[src/rtl/spie_engine.sv]
// SPI mode-0 shift engine: serialises 8/16/32-bit words with selectable byte order
// and deserialises MISO into a receive word reordered to match the transmit layout.
module spie_engine #(
  parameter int clock_freq = 50_000_000,
  parameter int slow_freq  = 400_000,
  parameter int fast_freq  = 10_000_000
) (
  input  logic        clk,
  input  logic        rst,
  input  logic        fast,
  input  logic [1:0]  datawidth,
  input  logic        msbytefirst,
  input  logic        start,
  input  logic [31:0] dataTx,
  output logic [31:0] dataRx,
  output logic        rdy,
  output logic        sclk,
  output logic        mosi,
  input  logic        miso
);

  localparam int half_slow_raw = clock_freq / (2 * slow_freq);
  localparam int half_fast_raw = clock_freq / (2 * fast_freq);
  localparam int half_slow     = (half_slow_raw < 1) ? 1 : half_slow_raw;
  localparam int half_fast     = (half_fast_raw < 1) ? 1 : half_fast_raw;

  typedef enum logic [1:0] {IDLE, LOW, HIGH, DONE} state_t;

  state_t      state_reg, state_next;
  logic [31:0] half_reg;
  logic [31:0] cnt_reg;
  logic [4:0]  bit_reg;
  logic [1:0]  width_reg;
  logic        msb_reg;
  logic [31:0] tx_reg;
  logic [31:0] rx_reg;
  logic [31:0] data_rx_reg;

  logic [4:0]  last_bit;
  logic        phase_end;
  logic [31:0] tx_load;
  logic [31:0] rx_word;

  assign phase_end = (cnt_reg == half_reg - 32'd1);

  always_comb begin
    last_bit = 5'd7;
    case (width_reg)
      2'b01:   last_bit = 5'd31;
      2'b10:   last_bit = 5'd15;
      default: last_bit = 5'd7;
    endcase
  end

  // The shift register always emits bit 31 first, so the word is pre-arranged
  // into wire order (first byte at the top) when the transfer is latched.
  always_comb begin
    tx_load = {dataTx[7:0], 24'd0};
    case (datawidth)
      2'b01: tx_load = msbytefirst ? dataTx
                       : {dataTx[7:0], dataTx[15:8], dataTx[23:16], dataTx[31:24]};
      2'b10: tx_load = msbytefirst ? {dataTx[15:0], 16'd0}
                       : {dataTx[7:0], dataTx[15:8], 16'd0};
      default: tx_load = {dataTx[7:0], 24'd0};
    endcase
  end

  // Received bits land in wire order (first byte highest); undo the byte order here.
  always_comb begin
    rx_word = {24'd0, rx_reg[7:0]};
    case (width_reg)
      2'b01: rx_word = msb_reg ? rx_reg
                       : {rx_reg[7:0], rx_reg[15:8], rx_reg[23:16], rx_reg[31:24]};
      2'b10: rx_word = msb_reg ? {16'd0, rx_reg[15:0]}
                       : {16'd0, rx_reg[7:0], rx_reg[15:8]};
      default: rx_word = {24'd0, rx_reg[7:0]};
    endcase
  end

  always_comb begin
    state_next = state_reg;
    case (state_reg)
      IDLE: if (start) state_next = LOW;
      LOW:  if (phase_end) state_next = HIGH;
      HIGH: if (phase_end) state_next = (bit_reg == last_bit) ? DONE : LOW;
      DONE: state_next = IDLE;
      default: state_next = IDLE;
    endcase
  end

  always_ff @(posedge clk) begin
    if (rst) begin
      state_reg   <= IDLE;
      half_reg    <= 32'd0;
      cnt_reg     <= 32'd0;
      bit_reg     <= 5'd0;
      width_reg   <= 2'b00;
      msb_reg     <= 1'b0;
      tx_reg      <= 32'd0;
      rx_reg      <= 32'd0;
      data_rx_reg <= 32'd0;
    end else begin
      state_reg <= state_next;
      case (state_reg)
        IDLE: begin
          if (start) begin
            half_reg  <= fast ? 32'(half_fast) : 32'(half_slow);
            width_reg <= datawidth;
            msb_reg   <= msbytefirst;
            tx_reg    <= tx_load;
            rx_reg    <= 32'd0;
            bit_reg   <= 5'd0;
            cnt_reg   <= 32'd0;
          end
        end
        LOW: begin
          if (phase_end) begin
            cnt_reg <= 32'd0;
            rx_reg  <= {rx_reg[30:0], miso};
          end else begin
            cnt_reg <= cnt_reg + 32'd1;
          end
        end
        HIGH: begin
          if (phase_end) begin
            cnt_reg <= 32'd0;
            if (bit_reg != last_bit) begin
              bit_reg <= bit_reg + 5'd1;
              tx_reg  <= {tx_reg[30:0], 1'b0};
            end
          end else begin
            cnt_reg <= cnt_reg + 32'd1;
          end
        end
        DONE: data_rx_reg <= rx_word;
        default: ;
      endcase
    end
  end

  assign rdy    = (state_reg == IDLE);
  assign sclk   = (state_reg == HIGH);
  assign mosi   = (state_reg == LOW || state_reg == HIGH) ? tx_reg[31] : 1'b1;
  assign dataRx = data_rx_reg;

endmodule
[config.mk]
export PLATFORM = ihp-sg13g2
export DESIGN_NAME = spie_engine
export DESIGN_NICKNAME = d
export VERILOG_FILES = /design/src/rtl/spie_engine.sv
export SDC_FILE = /design/constraint.sdc
export NUM_CORES = 1
export LEC_CHECK = 0
export ABC_CLOCK_PERIOD_IN_PS = 1700
export BUFFER_PORTS_ARGS = -buffer_cell sg13g2_buf_2
export CORE_UTILIZATION = 45
export CTS_CLUSTER_SIZE = 4
export DETAILED_ROUTE_END_ITERATION = 6
export PLACE_DENSITY = 0.71
export SETUP_SLACK_MARGIN = 0.15
export SKIP_CTS_REPAIR_TIMING = 1
export SKIP_LAST_GASP = 1
export SLEW_MARGIN = 10
export SYNTH_ARGS = -nofsm -noshare
export SYNTH_HDL_FRONTEND = slang
export SYNTH_SLANG_ARGS = --single-unit
export TNS_END_PERCENT = 30
[constraint.sdc]
create_clock -name clk -period 1.7 [get_ports clk]
set_clock_uncertainty 0.05 [all_clocks]
set_input_delay 0.255 -clock clk [delete_from_list [all_inputs] [get_ports clk]]
set_output_delay 0.255 -clock clk [all_outputs]
set_load 0.03 [all_outputs]
==> results of run 1 <==
[power groups by stage]
stage / clock network, µW / logic, µW / registers, µW
after floorplan: 0 / 338 / 4560
after global placement: 0 / 462 / 4570
after detailed placement: 0 / 469 / 4570
after CTS: 4060 / 470 / 4530
after global routing: 4220 / 570 / 4540
final: 4020 / 519 / 4540
[area by class of cell]
| cell class | instances | area share |
|---|---|---|
| timing repair buffer | 217 | 0.102 |
| inverter | 25 | 0.00726 |
| clock buffer | 49 | 0.0772 |
| tie | 140 | 0.0521 |
| multi-input combinational | 723 | 0.405 |
| sequential | 140 | 0.353 |
| clock inverter | 12 | 0.00335 |
[how the worst max path moves through the flow]
stage / from / end / slack [ns]
after global placement: cnt_reg[23] / tx_reg[12] / 0.09
after floorplan: cnt_reg[16] / bit_reg[4] / 0.22
after global routing: cnt_reg[9] / rx_reg[26] / -0.0004
after detailed placement: cnt_reg[23] / tx_reg[3] / 0.05
after CTS: state_reg[1] / sclk / -0.15
final: cnt_reg[9] / rx_reg[26] / 0.11
[worst max-delay path: stages (launching register included)]
cell and delay (ns):
dfrbpq_1 0.22, nand4_1 0.14, buf_2 0.12, nor3_2 0.10, nor2b_2 0.07, or4_1 0.23, or3_1 0.22, buf_8 0.12
buf_8 0.09, mux2_1 0.13
[stage by stage]
step	setup TNS [ns]	worst slack [ns]	cell area [µm²]
after floorplan	0	0.219	16600
after global placement	0	0.0866	17300
after detailed placement	0	0.0526	17300
after CTS	-0.206	-0.149	18900
after global routing	-0.000404	-0.000404	19500
final	0	0.106	19500
[layer usage]
layer | vias up | global-route usage | routed length [µm]
Metal1 | 4008 | - | -
Metal5 | - | 0 | 47
Metal2 | 3456 | 0.196 | 15700
Metal4 | 9 | 0.00135 | 1040
Metal3 | 196 | 0.140 | 14400
[cells in the mapped netlist]
cell | instances | area [µm²]
nor2b_2 | 1 | 12.7
nor3_1 | 25 | 227
or3_1 | 4 | 50.8
nor4_2 | 3 | 65.3
a21oi_1 | 48 | 435
buf_4 | 7 | 102
mux2_1 | 110 | 2000
nand3b_1 | 5 | 63.5
or4_1 | 2 | 29.0
or3_2 | 1 | 14.5
nor3_2 | 3 | 49.0
a21o_1 | 3 | 38.1
and4_1 | 1 | 14.5
inv_1 | 25 | 136
nand4_1 | 14 | 152
tiehi | 1 | 7.26
nand2b_1 | 22 | 200
buf_8 | 7 | 165
or2_2 | 1 | 10.9
a22oi_1 | 52 | 564
nor2_1 | 129 | 936
nand2_1 | 63 | 457
xnor2_1 | 9 | 131
o21ai_1 | 48 | 435
and3_1 | 7 | 88.9
nand3_1 | 8 | 72.6
xor2_1 | 11 | 160
a221oi_1 | 24 | 348
buf_1 | 69 | 501
and2_1 | 55 | 499
or2_1 | 11 | 99.8
buf_2 | 8 | 72.6
mux2_2 | 2 | 39.9
nor2b_1 | 47 | 426
dfrbpq_1 | 140 | 6860
nor4_1 | 14 | 152
[cell families after synthesis]
family                 Yosys count  share of synthesized area
flip-flops                     140                      0.439
other                            1                   0.000465
XOR/XNOR                        20                     0.0186
buffers and inverters          116                     0.0625
multiplexers                   112                      0.130
AO/OA/AOI/OAI                  175                      0.117
AND/OR/NAND/NOR                416                      0.232
==> qor.yml, run 1 <==
fmax_mhz: 628
pin_count: 75
setup_viol: 0
reg2reg_depth: 9
cap_violations: 0
wl_per_cell_um: 23.9
antenna_found_initial: 0
worstReg2RegEnd: "rx_reg[26]"
core_region_area_um2: 33700
power_per_cell_area_nw_per_um2: 465
r2r_slack_ns: 0.11
grt_setup_unrepaired: "true"
final_core_util: 0.578
io_buffers: 74
cp-end-kind: "flip-flop"
grtUsageTotal: 0.0831
n_fill_cell: 1820
dp_hpwl_mm: 22.7
ys_seq_area_frac: 0.439
status: "finished, violations left"
vias: 7669
critical_path_class: "reg2reg"
cts-root-buf: "buf_8"
rr_startpoint: "cnt_reg[9]"
multiInputGateArea_um2: 7890
clock_path_buffers: 3
gp_congestion: 0.573
fp.dieH_um: 221
max-slew-margin-rel: 0.855
period_needed_ns: 1.59
internal_power_uw: 7550
area_delta_synth_final_pct: 24.8
vdd_ir_drop_max_mv: 23.2
switching_share: 0.167
cts.sinks: 140
path_max_fanout: 8
grt_pass1_vias: 7686
hold_path_depth: 4
total_power_uw: 9070
hp-start: "fast"
ys_warn_count: 1
syn_area_um2: 15600
seqPwrFrac: 0.500
ys_types: 36
via_per_inst: 5.87
nets: 1336
clk_pin_slew_ns: 0.03
pwr-share-clk: 0.443
drive_gt1_frac: 0.155
start_util: 0.463
tightest_slew_ns: 0.363
hold_end: "half_reg[4]"
final_max_slew_viol_count: 0
synth_seq_cells: 140
critPathLaunchType: "flip-flop"
drtIter0Drc: 508
clk_latency_ns: 0.37
hold_slack_ns: 0.0507
fanout_violations: 1
syn_area_per_cell_um2: 15.9
grt_first_pass_wirelength_mm: 48.3
power_switching_uw: 1520
drc: 0
overflow: 0
antenna_cells: 0
layout_common_cells: "140 x tiehi, 126 x nor2_1, 124 x dfrbpq_1"
worstPathRequired_ns: 1.90
dp_cells: 1207
comb_power_share: 0.057
die_x_um: 221
grt_max_degree: 17
h-tree-depth: 5
netlist_instances: 980
final_common_cell: "tiehi"
cp.arrival_ns: 1.80
ant_nets: 0
regArea_um2: 6890
cts_tree: "built"
violations: "fanout limit"
period_share: 0.937
dieArea_um2: 49000
row_count: 48
hold_violations: 0
routed_wl_mm: 31.2
num_tap_cells: 0
first_pass_iters: 5
fin_cells: 1306
min_path_type: "in2reg"
p_leak_uw: 1.00
cts_made_buffers: 49
No activity file was read; power rests on OpenSTA's default activity.
==> inputs of run 2 (changes only) <==
--- a/config.mk
+++ b/config.mk
@@ -10,7 +10,7 @@
 export CORE_UTILIZATION = 45
 export CTS_CLUSTER_SIZE = 4
 export DETAILED_ROUTE_END_ITERATION = 6
-export PLACE_DENSITY = 0.71
+export PLACE_DENSITY = 0.67
 export SETUP_SLACK_MARGIN = 0.15
 export SKIP_CTS_REPAIR_TIMING = 1
 export SKIP_LAST_GASP = 1
==> qor.yml, run 2 (same netlist as run 1, synthesis figures left out) <==
grt_setup_unrepaired: "true"
fmax_mhz: 624  # -0.53%
grt_first_pass_wirelength_mm: 47.6  # -1.4%
pin_count: 75  # unchanged
clk_pin_slew_ns: 0.02  # about the same
fanout_violations: 1  # unchanged
grt_pass1_vias: 7623  # -0.82%
final_max_slew_viol_count: 0  # unchanged
cp.arrival_ns: 1.81  # about the same
fp.dieH_um: 221  # unchanged
drive_gt1_frac: 0.145  # -0.0101
drtIter0Drc: 386  # -24%
p_leak_uw: 1.00  # -0.19%
dp_worst_setup_slack_ns: 0.0167  # -0.0359 ns
row_count: 48  # unchanged
layout_common_cells: "140 x tiehi, 127 x nor2_1, 127 x dfrbpq_1"
period_share: 0.942  # +0.00497
dp_hpwl_mm: 22.7  # about the same
max-slew-margin-rel: 0.857  # +0.00210
hold_violations: 0  # unchanged
vias: 7433  # -3.1%
num_tap_cells: 0  # unchanged
placed_area_um2: 17300  # about the same
cts_tree: "built"
clock_path_buffers: 3  # unchanged
tightest_slew_ns: 0.358  # -0.00525 ns
critical_path_class: "reg2reg"
cts-root-buf: "buf_8"
via_per_inst: 5.72  # -2.6%
cp_slowest_cell: "or4_1"
path_cells: "nand4_1 > nor4_2 > a22oi_1 > buf_2 > buf_1 > or4_1 > o21ai_1 > buf_2 > nor2_1"
dp_cells: 1207  # unchanged
cts_made_buffers: 49  # unchanged
antenna_cells: 0  # unchanged
fin_area_um2: 19300  # -0.78%
nets: 1330  # -0.45%
violations: "fanout limit"
critPathLaunchType: "flip-flop"
tns_ns: 0  # unchanged
status: "finished, violations left"
wl_per_cell_um: 23.3  # -2.5%
period_needed_ns: 1.60  # +0.00845 ns
total_power_uw: 9020  # -0.57%
min_path_type: "in2reg"
die_x_um: 221  # unchanged
io_buffers: 74  # unchanged
fin_cells: 1300  # -0.46%
cts.sinks: 140  # unchanged
clk_latency_ns: 0.38  # about the same
h-tree-depth: 5  # unchanged
overflow: 0  # unchanged
area_delta_synth_final_pct: 23.9
first_pass_iters: 5  # unchanged
grt_max_degree: 17  # unchanged
cap_violations: 0  # unchanged
routed_wl_mm: 30.3  # -2.9%
gp_congestion: 0.559  # -2.5%
worst_slack_ns: 0.0979  # -0.00845 ns
ant_nets: 0  # unchanged
worstPathRequired_ns: 1.91  # about the same
drc: 0  # unchanged
grtUsageTotal: 0.0820  # -0.00113
vdd_ir_drop_max_mv: 12.8  # -45%
dieArea_um2: 49000  # unchanged
slowest_delay_ns: 0.22  # about the same
start_util: 0.463  # unchanged
power_per_cell_area_nw_per_um2: 466  # +0.21%
crit_top_cell: "buf_2"
setup_viol: 0  # unchanged
final_common_cell: "tiehi"
path_max_fanout: 5  # -3
cp-end-kind: "flip-flop"
core_region_area_um2: 33700  # unchanged
antenna_found_initial: 0  # unchanged
## run 2: cell count changes in the layout (fill, tap and decap cells not counted), sizes merged
cell         change
buf              -7
dlygate4sd3      +1
## run 2: metal layers
layer   global-route usage  routed length (µm)
Metal5                   0                   7
Metal4                   0                 700
Metal3               0.138               14000
Metal2               0.195               15600
## run 2: area by class of cell
type / instances / area (µm²)
inverter: 25 / 138
tie: 140 / 1020
clock buffer: 49 / 1500
sequential: 140 / 6880
timing repair buffer: 211 / 1880
multi-input combinational: 723 / 7850
clock inverter: 12 / 65.3
fill: 1853 / 14400
## run 2: report_power, final
part           internal [µW]  switching [µW]
clock                   2810            1180
combinational            213             282
sequential              4520            19.2
total                   7540            1480
## run 2: critical path: cells and delay by family (launching register included)
family | cells | cell delay [ns]
simple gates | 4 | 0.64
buf+inv | 3 | 0.32
compound gates | 2 | 0.28
flops | 1 | 0.20
## run 2: worst paths after layout
check,from,to,slack [ns],cells after the start
min,datawidth[1],width_reg[1],0.08,3
max reg2reg,cnt_reg[24],cnt_reg[3],0.1,9
min reg2reg,dataRx[3],dataRx[3],0.25,2
max,cnt_reg[24],cnt_reg[3],0.1,9
## run 2: metrics by stage
stage	hold slack, ns	utilization
2_1_floorplan	0.224	-
3_3_place_gp	0.247	0.513
3_5_place_dp	0.246	0.513
4_1_cts	0.0223	0.560
5_1_grt	0.0459	0.574
6_report	0.0829	0.574
